<file path="src/rtl/serial_flop_tx_pkg.sv">
// Shared definitions for the serial flop link: FSM encodings and counter sizing.
// The receive-side block imports this package so both ends decode the same constants.
package serial_flop_tx_pkg;

  typedef enum logic [1:0] {
    ST_IDLE = 2'd0,
    ST_LOW  = 2'd1,
    ST_HIGH = 2'd2
  } state_e;

  // Counter width for values 0..n-1, never narrower than one bit.
  function automatic int unsigned cnt_width(input int unsigned n);
    return (n <= 1) ? 1 : $clog2(n);
  endfunction

endpackage

</file>
<file path="src/rtl/serial_flop_tx_half_period_counter.sv">
// Divide-by-DIV counter; tc_o pulses on the last count of each enabled half-period.
// Reusable for any divided lab clock.
module half_period_counter
  import serial_flop_tx_pkg::*;
#(
  parameter int unsigned DIV = 4
) (
  input  logic Clk,
  input  logic Resetn,
  input  logic clear_i,
  input  logic enable_i,
  output logic tc_o
);

  localparam int unsigned   CW   = cnt_width(DIV);
  localparam logic [CW-1:0] LAST = CW'(DIV - 1);

  logic [CW-1:0] cnt_q, cnt_d;

  // NOTE: every variable written here gets a default first, so no path leaves it unassigned (no latch).
  always_comb begin
    cnt_d = cnt_q;
    if (clear_i)       cnt_d = '0;
    else if (enable_i) cnt_d = (cnt_q == LAST) ? '0 : cnt_q + 1'b1;
  end

  // NOTE: sequential state uses non-blocking assignments so all flops update together at the edge.
  always_ff @(posedge Clk or negedge Resetn) begin
    if (!Resetn) cnt_q <= '0;
    else         cnt_q <= cnt_d;
  end

  assign tc_o = enable_i && (cnt_q == LAST);

endmodule

</file>
<file path="src/rtl/serial_flop_tx.sv">
// Parallel-in, serial-out transmitter producing a registered SClk/SData pair, MSB first.
// SData only changes as SClk falls, so each SClk rise sees a half-period of setup and hold.
module serial_flop_tx
  import serial_flop_tx_pkg::*;
#(
  parameter int unsigned WIDTH = 8,
  parameter int unsigned DIV   = 4
) (
  input  logic             Clk,
  input  logic             Resetn,
  input  logic             Start,
  input  logic [WIDTH-1:0] Data,
  output logic             Busy,
  output logic             Done,
  output logic             SClk,
  output logic             SData,
  output logic             SFrame
);

  localparam int unsigned    BCW      = cnt_width(WIDTH);
  localparam logic [BCW-1:0] BIT_LAST = BCW'(WIDTH - 1);

  state_e           state_q, state_d;
  logic [WIDTH-1:0] shreg_q, shreg_d, shreg_shift;
  logic [BCW-1:0]   bit_cnt_q, bit_cnt_d;
  logic             busy_q, busy_d, done_q, done_d;
  logic             sclk_q, sclk_d, sdata_q, sdata_d, sframe_q, sframe_d;
  logic             half_tc, last_bit;

  half_period_counter #(.DIV(DIV)) u_half_period_counter (
    .Clk      (Clk),
    .Resetn   (Resetn),
    .clear_i  (state_q == ST_IDLE),
    .enable_i (state_q != ST_IDLE),
    .tc_o     (half_tc)
  );

  assign last_bit    = (bit_cnt_q == BIT_LAST);
  assign shreg_shift = shreg_q << 1;

  always_ff @(posedge Clk or negedge Resetn) begin
    if (!Resetn) state_q <= ST_IDLE;
    else         state_q <= state_d;
  end

  always_comb begin
    state_d = state_q;
    unique case (state_q)
      ST_IDLE: if (Start)   state_d = ST_LOW;
      ST_LOW:  if (half_tc) state_d = ST_HIGH;
      ST_HIGH: if (half_tc) state_d = last_bit ? ST_IDLE : ST_LOW;
      default:              state_d = ST_IDLE;
    endcase
  end

  // Next values of the registered outputs and datapath, decoded from the current state.
  always_comb begin
    shreg_d   = shreg_q;
    bit_cnt_d = bit_cnt_q;
    busy_d    = busy_q;
    done_d    = 1'b0;
    sclk_d    = sclk_q;
    sdata_d   = sdata_q;
    sframe_d  = sframe_q;
    unique case (state_q)
      ST_IDLE: begin
        sclk_d   = 1'b0;
        sdata_d  = 1'b0;
        sframe_d = 1'b0;
        busy_d   = 1'b0;
        if (Start) begin
          shreg_d   = Data;
          sdata_d   = Data[WIDTH-1];
          sframe_d  = 1'b1;
          busy_d    = 1'b1;
          bit_cnt_d = '0;
        end
      end
      ST_LOW: if (half_tc) sclk_d = 1'b1;
      ST_HIGH: begin
        if (half_tc) begin
          sclk_d = 1'b0;
          if (last_bit) begin
            sdata_d  = 1'b0;
            sframe_d = 1'b0;
            busy_d   = 1'b0;
            done_d   = 1'b1;
          end else begin
            bit_cnt_d = bit_cnt_q + 1'b1;
            shreg_d   = shreg_shift;
            sdata_d   = shreg_shift[WIDTH-1];
          end
        end
      end
      default: ;
    endcase
  end

  always_ff @(posedge Clk or negedge Resetn) begin
    if (!Resetn) begin
      shreg_q   <= '0;
      bit_cnt_q <= '0;
      busy_q    <= 1'b0;
      done_q    <= 1'b0;
      sclk_q    <= 1'b0;
      sdata_q   <= 1'b0;
      sframe_q  <= 1'b0;
    end else begin
      shreg_q   <= shreg_d;
      bit_cnt_q <= bit_cnt_d;
      busy_q    <= busy_d;
      done_q    <= done_d;
      sclk_q    <= sclk_d;
      sdata_q   <= sdata_d;
      sframe_q  <= sframe_d;
    end
  end

  assign Busy   = busy_q;
  assign Done   = done_q;
  assign SClk   = sclk_q;
  assign SData  = sdata_q;
  assign SFrame = sframe_q;

endmodule

</file>
<file path="config.mk">
export PLATFORM = ihp-sg13g2
export DESIGN_NAME = serial_flop_tx
export DESIGN_NICKNAME = d
export VERILOG_FILES = /design/src/rtl/serial_flop_tx_pkg.sv /design/src/rtl/serial_flop_tx_half_period_counter.sv /design/src/rtl/serial_flop_tx.sv
export SDC_FILE = /design/constraint.sdc
export NUM_CORES = 1
export LEC_CHECK = 0
export ABC_AREA = 1
export ABC_CLOCK_PERIOD_IN_PS = 1600
export BUFFER_PORTS_ARGS = -buffer_cell sg13g2_buf_2
export CORE_AREA = 20 20 87 90
export CTS_CLUSTER_DIAMETER = 80
export DETAILED_ROUTE_END_ITERATION = 10
export DIE_AREA = 0 0 107 110
export RECOVER_POWER = 100
export SYNTH_ARGS = -nofsm -noshare
export SYNTH_HDL_FRONTEND = slang
export SYNTH_SLANG_ARGS = --single-unit
</file>
<file path="constraint.sdc">
create_clock -name Clk -period 1.6 [get_ports Clk]
set_input_delay 0.32 -clock Clk [delete_from_list [all_inputs] [get_ports Clk]]
set_output_delay 0.32 -clock Clk [all_outputs]
set_load 0.1 [all_outputs]
</file>
== Word level (Yosys, flattened, before mapping) ==
Cells that the tools add are included.
Cells by class
  add/subtract/negate cells: 2
  eq/ne operators: 9
  mux-type cells: 30
  reductions and logical operators: 11
Operator list (number)
  $mux W7: 3
  $pmux W7 S2: 1
  $mux W1: 12
  $mux W2: 6
  $ne A2 B2 Y1 const B: 5
  $mux W3: 3
  $reduce_and A3 Y1: 3
  $pmux W2 S3: 1
  $pmux W3 S2: 1
  $reduce_bool A2 Y1: 3
  $eq A2 B2 Y1 const B: 2
  $pmux W1 S2: 2
  $reduce_and A4 Y1: 1
  $add A3 B1 Y3 const B: 1
  $eq A3 B3 Y1 const B: 1
  $pmux W1 S3: 1
  $reduce_bool A3 Y1: 1
  $add A2 B1 Y2 const B: 1
  $eq A2 B1 Y1 const B: 1
  $logic_not A2 Y1: 1
  $reduce_and A2 Y1: 1
  $logic_and A1 B1 Y1: 1
Word-level totals
  register bits after elaboration: 18
  input bits: 11
  output and inout port bits: 5
  word-level logic and storage cells: 60

== Depth between registers and ports, before layout ==
Gate-level depths: netlist of run 1.
  depth in word-level cells: 4
  mapped depth: 9
  depth with buffers taken out: 8

== Modules after synthesis ==
Synthesis of run 1 repeated with hierarchy kept, for this count alone.
Second synthesis, totals
  cell total of the unflattened synthesis: 118
  area total of the unflattened synthesis: 1701.9 um^2
Modules (own cells, without submodules)
  serial_flop_tx: instances 1, cells an instance 107, area each 1520.5 um^2, sequential area each 783.8 um^2
  half_period_counter: instances 1, cells an instance 11, area each 181.4 um^2, sequential area each 98.0 um^2

== Worst setup path before layout of run 1 ==
OpenSTA, ideal clock, no wires.
  kind: register to output
  start point: reg sframe_q (netlist: SFrame)
  end point: out SFrame
  arrival: 0.871 ns
  required time: 1.280 ns
  slack: 0.409 ns
  cell stages (with the launch flop): 2
  buffers on the path: 1
  cells stage by stage: dfrbpq_1 buf_1
RTL lines
  start: declaration: RTL line serial_flop_tx.sv:27  | logic sclk_q, sclk_d, sdata_q, sdata_d, sframe_q, sframe_d;
  start signal: assignment: RTL line serial_flop_tx.sv:115  | sframe_q <= sframe_d;
  end: declaration: RTL line serial_flop_tx.sv:17  | output logic SFrame
No word-level cell between the ends.

== Worst setup path after layout of run 1 ==
  start point: reg u_half_period_counter.cnt_q[0]
  end point: reg bit_cnt_q[1]
Between the ends
  longest elaborated chain between the ends: 4
Ends and longest elaborated chain
  start: declaration: RTL line serial_flop_tx_half_period_counter.sv:18  | logic [CW-1:0] cnt_q, cnt_d;
  start signal: assignment: RTL line serial_flop_tx_half_period_counter.sv:30  | else cnt_q <= cnt_d;
  $eq A2 B2 Y1: RTL line serial_flop_tx_half_period_counter.sv:33  | assign tc_o = enable_i && (cnt_q == LAST);
  $logic_and A1 B1 Y1: RTL line serial_flop_tx_half_period_counter.sv:33
  $ne A2 B2 Y1 (no source line)
  $reduce_and A4 Y1 (no source line)
  end signal: assignment: RTL line serial_flop_tx.sv:110  | bit_cnt_q <= bit_cnt_d;
  end: declaration: RTL line serial_flop_tx.sv:25  | logic [BCW-1:0] bit_cnt_q, bit_cnt_d;
Every way passes these cells.
A chain may end at the register's enable or synchronous reset.

==> results.sh, run 1 <==
export IMPL_die_height_um=110
export IMPL_worstPathRequired_ns=1.67
export IMPL_syn_cell_area_um2=1730
export IMPL_grt_start_max_net_pins=9
export IMPL_diode_insertion_count_for_antenna_repair=0
export IMPL_mux_cell_area_share_after_synthesis_pct=0
export IMPL_finalHoldViolations=0
export IMPL_antenna_found_initial=0
export IMPL_synth_net_count=126
export IMPL_critical_path_most_common_cell="nand2_1"
export IMPL_drt_drc_violations_left=0
export IMPL_grt_util_all_layers_pct=3.70
export IMPL_cts_root_buffer="buf_2"
export IMPL_crit_fanout=6
export IMPL_first_pass_grt_wire_length_mm=4.73
export IMPL_cts_tree="done"
export IMPL_fmaxAchievable_mhz=842
export IMPL_nWellTaps=0
export IMPL_outcome="finished clean"
export IMPL_cts_repair_timing_setup_buffer_count=0
export IMPL_tightestPinTransition_ns=0.426
export IMPL_number_of_standard_cell_rows_in_the_floorplan=17
export IMPL_powerDensity_nw_per_um2=410
export IMPL_simple_gate_portion_of_the_synthesized_area_pct=39.7
export IMPL_h_tree_depth=2
export IMPL_slowest_delay_ns=0.21
export IMPL_drv_max_cap_violation_count=0
export IMPL_cts_made_buffers=5
export IMPL_worst_clock_skew_ns=0.00705
export IMPL_detail_route_wirelength_mm=2.72
export IMPL_area_growth_pct=8.81
export IMPL_synth_cell_type_count=18
export IMPL_cts_reportedPaths_clkPinSlew_ns=0.06
export IMPL_worstHoldStart="u_half_period_counter.cnt_q[0]"
export IMPL_cts_path_max_buffers=2
export IMPL_p_leak_uw=0.154
export IMPL_synth_warning_count=1
export IMPL_synth_comb_area_leader="simple AND/OR/NAND/NOR gates"
export IMPL_wl_metal2_mm=1.35
export IMPL_route_metal3_wl_mm=1.37
export IMPL_yosysSeqAreaShare_pct=50.9
export IMPL_synth_seq_cells=18
export IMPL_placed_cells_incl_taps=133
export IMPL_setup_viol=0
export IMPL_cp_cell_sequence="nand2_1 > inv_1 > nor2_1 > nor2_2 > nand2_1 > buf_1 > nand2_1 > nand2_2"
export IMPL_setup_tns_ns=0
export IMPL_core_area_um2=4290
export IMPL_maxSlewViolCount=0
export IMPL_timing_slew_headroom_pct=83.0
export IMPL_layoutNonFillerInstCount=140
export IMPL_finalCritPeriodShare_pct=74.2
export IMPL_design_final_nets=151
export IMPL_cts_hold_repair_buffers=0
export IMPL_vias=762
export IMPL_chipWidth_um=107
export IMPL_critPathLaunchType="flip-flop"
export IMPL_critical_path_slowest_cell="dfrbpq_1"
export IMPL_initial_core_util_pct=40.4
export IMPL_rsz0062_at_grt="no"
export IMPL_floorplan_die_area_um2=11800
export IMPL_fanout_violations=0
export IMPL_r2r_start="u_half_period_counter.cnt_q[0]"
export IMPL_worstSkewPairLatency_ns=0.19
export IMPL_drtIter0Drc=59
export IMPL_detailed_place_hpwl_mm=2.12
export IMPL_dr_wl_metal4_um=0
export IMPL_drt_pass1_iterations=4
export IMPL_yosys_area_share_xor_xnor_pct=0
export IMPL_avgViaCountPerCell=5.44
export IMPL_syn_inst=115
export IMPL_power_uw=771
export IMPL_routed_wire_length_per_instance_um=19.4
export IMPL_syn_area_per_cell_um2=15.1
export IMPL_via_count_of_the_first_global_routing_pass=830
export IMPL_cts_resized=0
export IMPL_clock_sinks=18
export IMPL_timing_final_crit_period_ns=1.19
export IMPL_place_congestion=0.497
export IMPL_grt_overflow_total=0
export IMPL_min_delay_path_class="reg2reg"
export IMPL_setup_worst_path_end_class="flip-flop"
export IMPL_num_io_pins=16
export IMPL_compound_gate_fraction_of_synth_area_pct=3.67
export IMPL_critical_path_startpoint="u_half_period_counter.cnt_q[0]"
export IMPL_vdd_ir_drop_max_mv=2.09
export IMPL_crit_arrival_ns=1.26
export IMPL_drt_antenna_violating_nets=0
export IMPL_buffer_ports_inserted=15
export IMPL_drive_above_1_share_pct=22.1
export IMPL_worstSetupPathType="reg2reg"
final timing paths:
| path | to | slack, ns | depth (start not counted) |
|---|---|---|---|
| setup reg to reg | bit_cnt_q[1] | 0.41 | 8 |
| setup / recovery | bit_cnt_q[1] | 0.41 | 8 |
| hold / removal | u_half_period_counter.cnt_q[0] | 0.28 | 1 |
| min in group asynchronous | bit_cnt_q[0] | 0.47 | 1 |
| max in group asynchronous | shreg_q[1] | 0.89 | 2 |
| hold reg to reg | u_half_period_counter.cnt_q[0] | 0.28 | 1 |
where the power goes:
group | internal [uW] | switching, uW | total (uW)
Sequential | 588 | 0 | 588
Combinational | 9.63 | 10.7 | 20.4
Clock | 65.8 | 97.3 | 163
metrics by stage:
stage | hold WS (ns) | setup WS [ns] | cell area, um^2 | util (%)
finish | 0.277 | 0.413 | 1880 | 43.9
CTS | 0.296 | 0.495 | 1930 | 44.9
global placement | 0.269 | 0.537 | 1870 | 43.6
detailed placement | 0.279 | 0.513 | 1870 | 43.6
floorplan | 0.259 | 0.409 | 1730 | -
global route | 0.299 | 0.245 | 1880 | 43.9
kinds of logic (layout without fill, tap and decap cells):
| group | Yosys count | after routing |
|---|---|---|
| buf+inv | 12 | 37 |
| simple gates | 78 | 78 |
| flops | 18 | 18 |
| compound gates | 7 | 7 |
Yosys cell counts, drive strengths merged:
| cell | n | area, um^2 |
|---|---|---|
| a21oi | 4 | 36.3 |
| and2 | 1 | 9.07 |
| buf | 4 | 47.2 |
| dfrbpq | 18 | 882 |
| inv | 8 | 50.8 |
| nand2 | 49 | 439 |
| nand2b | 2 | 18.1 |
| nand3 | 12 | 109 |
| nor2 | 10 | 76.2 |
| nor2b | 1 | 9.07 |
| nor3 | 3 | 27.2 |
| o21ai | 3 | 27.2 |
layout by cell type (no fill, tap or decap):
cell,netlist,final
nand2_1,26,35
dfrbpq_1,18,18
nand2_2,23,14
buf_2,1,14
buf_1,2,13
nand3_1,12,12
nor2_1,9,9
inv_1,6,8
a21oi_1,4,4
nor3_1,3,3
o21ai_1,3,3
nand2b_1,2,2
inv_2,1,1
inv_4,1,1
nor2_2,1,1
nor2b_1,1,1
and2_1,1,1
critical path, delay by kind of cell (launching register included):
family        cells  cell delay (ns)
buf+inv           2             0.29
flops             1             0.21
simple gates      6             0.57
per-layer routing:
| layer | part of all wire, % | track usage [%] | vias up |
|---|---|---|---|
| Metal1 | - | - | 422 |
| Metal2 | 50 | 8.39 | 340 |
| Metal3 | 50 | 6.56 | 0 |
| Metal4 | 0 | 0 | 0 |
| Metal5 | 0 | 0 | - |
flip-flops by register name, indices dropped and copies added (netlist names):
| signal | cells |
|---|---|
| Done | 1 |
| SClk | 1 |
| SData | 1 |
| SFrame | 1 |
| bit_cnt_q | 3 |
| shreg_q | 7 |
| state_q | 2 |
| u_half_period_counter.cnt_q | 2 |
layout make-up:
class	instances	area, um^2
fillers	283	2400
flip-flops and latches	18	882
multi-input cells	85	719
repair buffers	22	176
inverters	8	50.8
clock buffers	5	45.4
clock inverters	2	10.9
No activity file was read; power rests on OpenSTA's default activity.
==> run 2, diff against run 1 <==
--- a/config.mk
+++ b/config.mk
@@ -6,7 +6,7 @@
 export NUM_CORES = 1
 export LEC_CHECK = 0
 export ABC_AREA = 1
-export ABC_CLOCK_PERIOD_IN_PS = 1600
+export ABC_CLOCK_PERIOD_IN_PS = 1200
 export BUFFER_PORTS_ARGS = -buffer_cell sg13g2_buf_2
 export CORE_AREA = 20 20 87 90
 export CTS_CLUSTER_DIAMETER = 80
==> constraint.sdc (replaced) <==
create_clock -name Clk -period 1.2 [get_ports Clk]
set_input_delay 0.24 -clock Clk [delete_from_list [all_inputs] [get_ports Clk]]
set_output_delay 0.24 -clock Clk [all_outputs]
set_load 0.1 [all_outputs]
==> results.sh, run 2 (synthesized netlist as in run 1, its figures left out) <==
export IMPL_tightestPinTransition_ns=0.432
export IMPL_min_delay_path_class="in2reg"
export IMPL_vias=763
export IMPL_area_growth_pct=9.85
export IMPL_design_final_nets=151
export IMPL_number_of_standard_cell_rows_in_the_floorplan=17
export IMPL_mostFrequentLayoutCells="nand2_1 (30), nand2_2 (19), dfrbpq_1 (18)"
export IMPL_diode_insertion_count_for_antenna_repair=0
export IMPL_clock_sinks=18
export IMPL_avgViaCountPerCell=5.45
export IMPL_worstSetupPathType="reg2reg"
export IMPL_rsz0062_at_grt="no"
export IMPL_detail_route_wirelength_mm=2.79
export IMPL_setup_tns_ns=0
export IMPL_cts_path_max_buffers=2
export IMPL_crit_fanout=7
export IMPL_wl_metal2_mm=1.35
export IMPL_cts_made_buffers=5
export IMPL_worst_clock_skew_ns=0.00492
export IMPL_first_pass_grt_wire_length_mm=4.87
export IMPL_cts_reportedPaths_clkPinSlew_ns=0.06
export IMPL_share_seq_of_total_power_pct=76.5
export IMPL_vdd_ir_drop_max_mv=3.08
export IMPL_most_common_cell_after_layout_fill_and_taps_aside="nand2_1"
export IMPL_finalHoldViolations=0
export IMPL_cts_resized=0
export IMPL_switching_power_uw=140
export IMPL_finish_utilization_pct=44.4
export IMPL_drt_drc_violations_left=0
export IMPL_fmaxAchievable_mhz=953
export IMPL_drive_above_1_share_pct=25.7
export IMPL_sw_share_pct=13.7
export IMPL_critical_path_most_common_cell="nand2_2"
export IMPL_via_count_of_the_first_global_routing_pass=831
export IMPL_grt_overflow_total=0
export IMPL_grt_start_max_net_pins=9
export IMPL_chipWidth_um=107
export IMPL_drt_antenna_violating_nets=0
export IMPL_core_area_um2=4290
export IMPL_powerDensity_nw_per_um2=539
export IMPL_outcome="finished clean"
export IMPL_h_tree_depth=2
export IMPL_critical_path_slowest_cell="dfrbpq_1"
export IMPL_power_uw=1020
export IMPL_routed_wire_length_per_instance_um=19.9
export IMPL_route_metal3_wl_mm=1.42
export IMPL_timing_final_crit_period_ns=1.05
export IMPL_antenna_found_initial=0
export IMPL_placed_cells_incl_taps=133
export IMPL_worstSkewPairLatency_ns=0.19
export IMPL_fanout_violations=0
export IMPL_detailed_place_hpwl_mm=2.19
export IMPL_cp_cell_sequence="inv_1 > nand2_2 > inv_4 > nand2_1 > nand2_2 > nand2_2 > buf_2 > nand2_1 > nand2_2"
export IMPL_setup_worst_path_end_class="flip-flop"
export IMPL_cts_tree="done"
export IMPL_die_height_um=110
export IMPL_grt_util_all_layers_pct=3.87
export IMPL_cts_repair_timing_setup_buffer_count=0
export IMPL_drt_pass1_iterations=4
export IMPL_num_io_pins=16
export IMPL_dr_wl_metal4_um=28
export IMPL_intPower_uw=884
export IMPL_fraction_of_power_consumed_by_the_clock_network_pct=20.9
export IMPL_largest_register_ffs=7
export IMPL_maxSlewViolCount=0
export IMPL_p_leak_uw=0.154
export IMPL_layout_top_registers="shreg_q (7), bit_cnt_q (3)"
export IMPL_critPathLaunchType="flip-flop"
export IMPL_layoutNonFillerInstCount=140
export IMPL_cts_hold_repair_buffers=0
export IMPL_floorplan_die_area_um2=11800
export IMPL_crit_arrival_ns=1.13
export IMPL_slowest_delay_ns=0.21
export IMPL_setup_viol=0
export IMPL_nWellTaps=0
export IMPL_cts_root_buffer="buf_2"
export IMPL_initial_core_util_pct=40.4
export IMPL_largest_register="shreg_q"
export IMPL_drtIter0Drc=32
export IMPL_fin_worst_hold_slack_ns=0.246
export IMPL_worstPathRequired_ns=1.28
export IMPL_share_comb_of_total_power_pct=2.6
export IMPL_finalCritPeriodShare_pct=87.5
export IMPL_drv_max_cap_violation_count=0
export IMPL_place_congestion=0.502
export IMPL_buffer_ports_inserted=15
export IMPL_timing_slew_headroom_pct=82.8
[run 2: changes by cell type in the layout (fill, tap and decap cells not counted)]
cell	change
inv_1	+1
buf_2	+1
nand2_1	-5
nand2_2	+5
inv_2	-1
buf_1	-1
[run 2: worst paths after layout]
path / depth (start not counted) / to / start / slack (ns)
worst max-delay path: 9 / shreg_q[6] / state_q[0] / 0.15
worst min-delay path: 3 / SFrame / Start / 0.25
worst max register to register: 9 / shreg_q[6] / state_q[0] / 0.15
worst min register to register: 1 / u_half_period_counter.cnt_q[0] / u_half_period_counter.cnt_q[0] / 0.28
max in group asynchronous: 2 / Done / Resetn / 0.61
min in group asynchronous: 1 / shreg_q[5] / Resetn / 0.30
[run 2: power groups by stage]
stage | registers, uW | logic, uW | clock network, uW
after floorplan | 797 | 6.91 | 0
after global placement | 796 | 27.4 | 0
after detailed placement | 796 | 27.8 | 0
after CTS | 783 | 27.8 | 225
after global routing | 782 | 30.2 | 247
final | 784 | 27.0 | 214
[run 2: through the flow]
step                      instance area [um^2]  worst slack [ns]
after detailed placement                  1880             0.168
after global routing                      1900            0.0239
after global placement                    1880             0.162
after CTS                                 1930             0.144
after floorplan                           1730            0.0894
final                                     1900             0.150
[run 2: layout make-up]
type	instances	area [um^2]
fill	281	2390
sequential	18	882
multi-input combinational	85	737
timing repair buffer	22	178
inverter	8	49.0
clock buffer	5	45.4
clock inverter	2	10.9
[run 2: routing by layer]
metal   track usage (%)  share of wire (%)
Metal5                0                  0
Metal4                0                1.0
Metal3             6.59                 51
Metal2             9.11                 48
[run 2: worst max-delay path: cells and delay by family (launching register included)]
family	cells	cell delay (ns)
and+or+nand+nor	6	0.49
DFF	1	0.21
buffers and inverters	3	0.24
==> run 3, diff against run 2 <==
--- a/config.mk
+++ b/config.mk
@@ -8,10 +8,11 @@
 export ABC_AREA = 1
 export ABC_CLOCK_PERIOD_IN_PS = 1200
 export BUFFER_PORTS_ARGS = -buffer_cell sg13g2_buf_2
-export CORE_AREA = 20 20 87 90
+export CORE_AREA = 20 20 83 86
 export CTS_CLUSTER_DIAMETER = 80
 export DETAILED_ROUTE_END_ITERATION = 10
-export DIE_AREA = 0 0 107 110
+export DIE_AREA = 0 0 103 106
+export PLACE_DENSITY = 0.66
 export RECOVER_POWER = 100
 export SYNTH_ARGS = -nofsm -noshare
 export SYNTH_HDL_FRONTEND = slang
==> results.sh, run 3 (synthesized netlist as in run 1, its figures left out) <==
export IMPL_number_of_standard_cell_rows_in_the_floorplan=16
export IMPL_crit_cells=9
export IMPL_rsz0062_at_grt="no"
export IMPL_worstHoldStart="Start"
export IMPL_gr_usage_metal3_pct=6.48
export IMPL_detailed_place_hpwl_mm=2.19
export IMPL_cts_repair_timing_setup_buffer_count=0
export IMPL_r2r_start="state_q[0]"
export IMPL_setup_viol=0
export IMPL_fmaxAchievable_mhz=948
export IMPL_via_count_of_the_first_global_routing_pass=802
export IMPL_place_congestion=0.517
export IMPL_setup_tns_ns=0
export IMPL_maxSlewViolCount=0
export IMPL_worstPathRequired_ns=1.29
export IMPL_share_seq_of_total_power_pct=75.7
export IMPL_grt_most_used_layer="Metal2"
export IMPL_slowest_delay_ns=0.22
export IMPL_drt_pass1_iterations=4
export IMPL_detail_route_wirelength_mm=2.79
export IMPL_place_area_um2=1890
export IMPL_switching_power_uw=150
export IMPL_drive_above_1_share_pct=25.5
export IMPL_intPower_uw=884
export IMPL_fin_area_um2=1910
export IMPL_finish_utilization_pct=50.7
export IMPL_mostFrequentLayoutCells="nand2_1 (29), nand2_2 (20), dfrbpq_1 (18)"
export IMPL_cts_made_buffers=5
export IMPL_core_area_um2=3770
export IMPL_finalHoldViolations=0
export IMPL_first_pass_grt_wire_length_mm=4.79
export IMPL_initial_core_util_pct=45.9
export IMPL_chipWidth_um=103
export IMPL_setup_worst_path_end_class="flip-flop"
export IMPL_powerDensity_nw_per_um2=541
export IMPL_worst_clock_skew_ns=0.00715
export IMPL_die_height_um=106
export IMPL_largest_register="shreg_q"
export IMPL_nWellTaps=0
export IMPL_worstSetupPathType="reg2reg"
export IMPL_most_common_cell_after_layout_fill_and_taps_aside="nand2_1"
export IMPL_critical_path_slowest_cell="dfrbpq_1"
export IMPL_timing_final_crit_period_ns=1.06
export IMPL_r2r_slack_ns=0.14
export IMPL_floorplan_die_area_um2=10900
export IMPL_cts_hold_repair_buffers=0
export IMPL_global_route_usage_metal4_pct=0
export IMPL_crit_fanout=6
export IMPL_cts_path_max_buffers=2
export IMPL_critPathTopFamily="simple AND/OR/NAND/NOR gates"
export IMPL_buffer_ports_inserted=15
export IMPL_antenna_found_initial=0
export IMPL_post_placement_setup_slack_ns=0.165
export IMPL_cts_tree="done"
export IMPL_cp_num_buf_inv=3
export IMPL_drv_max_cap_violation_count=0
export IMPL_fanout_violations=0
export IMPL_routed_wire_length_per_instance_um=19.8
export IMPL_outcome="finished clean"
export IMPL_h_tree_depth=2
export IMPL_p_leak_uw=0.122
export IMPL_num_fill_cells=233
export IMPL_avgViaCountPerCell=5.52
export IMPL_sw_share_pct=14.5
export IMPL_diode_insertion_count_for_antenna_repair=0
export IMPL_layoutNonFillerInstCount=141
export IMPL_grt_overflow_total=0
export IMPL_clock_sinks=18
export IMPL_critical_path_most_common_cell="nand2_2"
export IMPL_worstSkewPairLatency_ns=0.19
export IMPL_crit_arrival_ns=1.14
export IMPL_num_io_pins=16
export IMPL_r2r_worst_path_cells=9
export IMPL_min_delay_path_class="in2reg"
export IMPL_placed_cells_incl_taps=134
export IMPL_share_comb_of_total_power_pct=2.6
export IMPL_vias=779
export IMPL_grt_util_all_layers_pct=4.12
export IMPL_min_to="SFrame"
export IMPL_critPathLaunchType="flip-flop"
export IMPL_regToRegEndpoint="shreg_q[5]"
export IMPL_grt_start_max_net_pins=9
export IMPL_drt_drc_violations_left=0
export IMPL_fraction_of_power_consumed_by_the_clock_network_pct=21.6
export IMPL_cts_root_buffer="buf_2"
export IMPL_drt_antenna_violating_nets=0
export IMPL_tightestPinTransition_ns=0.422
export IMPL_drtIter0Drc=54
export IMPL_holdPathStages=3
export IMPL_cts_reportedPaths_clkPinSlew_ns=0.06
export IMPL_timing_slew_headroom_pct=83.2
export IMPL_layout_top_registers="shreg_q (7), bit_cnt_q (3)"
export IMPL_cp_cell_sequence="inv_1 > nand2_2 > inv_1 > nand2_1 > nand2_2 > nand2_2 > buf_4 > nand2_1 > nand2_2"
export IMPL_vdd_ir_drop_max_mv=7.69
export IMPL_post_route_worst_setup_slack_ns=0.145
export IMPL_design_final_nets=152
export IMPL_finalCritPeriodShare_pct=87.9
export IMPL_area_growth_pct=10.5
export IMPL_largest_register_ffs=7
export IMPL_cts_resized=0
export IMPL_gr_util_metal2_pct=10.6
-- run 3: changes by cell type in the layout (fill, tap and decap cells not counted) --
cell / before / now
nand2_1: 30 / 29
nand2_2: 19 / 20
buf_2: 15 / 14
inv_1: 9 / 10
buf_4: 0 / 1
buf_1: 12 / 13
inv_4: 1 / 0
-- run 3: worst max path at each step --
stage                                   start          to  slack [ns]
2_1_floorplan                          SFrame      SFrame        0.09
3_3_place_gp   u_half_period_counter.cnt_q[0]  shreg_q[2]        0.14
3_5_place_dp   u_half_period_counter.cnt_q[0]  shreg_q[2]        0.17
4_1_cts        u_half_period_counter.cnt_q[0]  shreg_q[2]        0.14
5_1_grt        u_half_period_counter.cnt_q[0]  shreg_q[2]       0.005
6_report                           state_q[0]  shreg_q[5]        0.14
-- run 3: power by group through the flow --
stage	logic (uW)	registers [uW]	clock network, uW
3_3_place_gp	27.3	796	0
3_5_place_dp	27.7	796	0
2_1_floorplan	6.91	797	0
4_1_cts	27.8	783	231
5_1_grt	30.4	781	255
6_report	27.1	783	224
-- run 3: metal layers --
layer | up-vias | wire (um)
Metal1 | 423 | -
Metal2 | 347 | 1470
Metal3 | 9 | 1290
Metal4 | 0 | 29
Metal5 | - | 0
-- run 3: cell type report --
| type | count | area, um^2 | share of cell area (%) |
|---|---|---|---|
| Clock buffer | 5 | 45.4 | 2.37 |
| Clock inverter | 2 | 10.9 | 0.569 |
| Inverter | 8 | 43.5 | 2.28 |
| Multi-Input combinational cell | 85 | 740 | 38.7 |
| Sequential cell | 18 | 882 | 46.1 |
| Timing Repair Buffer | 23 | 191 | 9.96 |
-- run 3: tightest hold or removal path, cell delays in order --
cell,delay [ns]
buf_2,0.07
inv_1,0.03
o21ai_1,0.06
-- run 3: per-stage QoR --
step,hold slack [ns],total power [uW]
after floorplan,0.259,803
after CTS,0.224,1040
after global placement,0.270,823
after global routing,0.241,1070
final,0.241,1030
after detailed placement,0.277,824
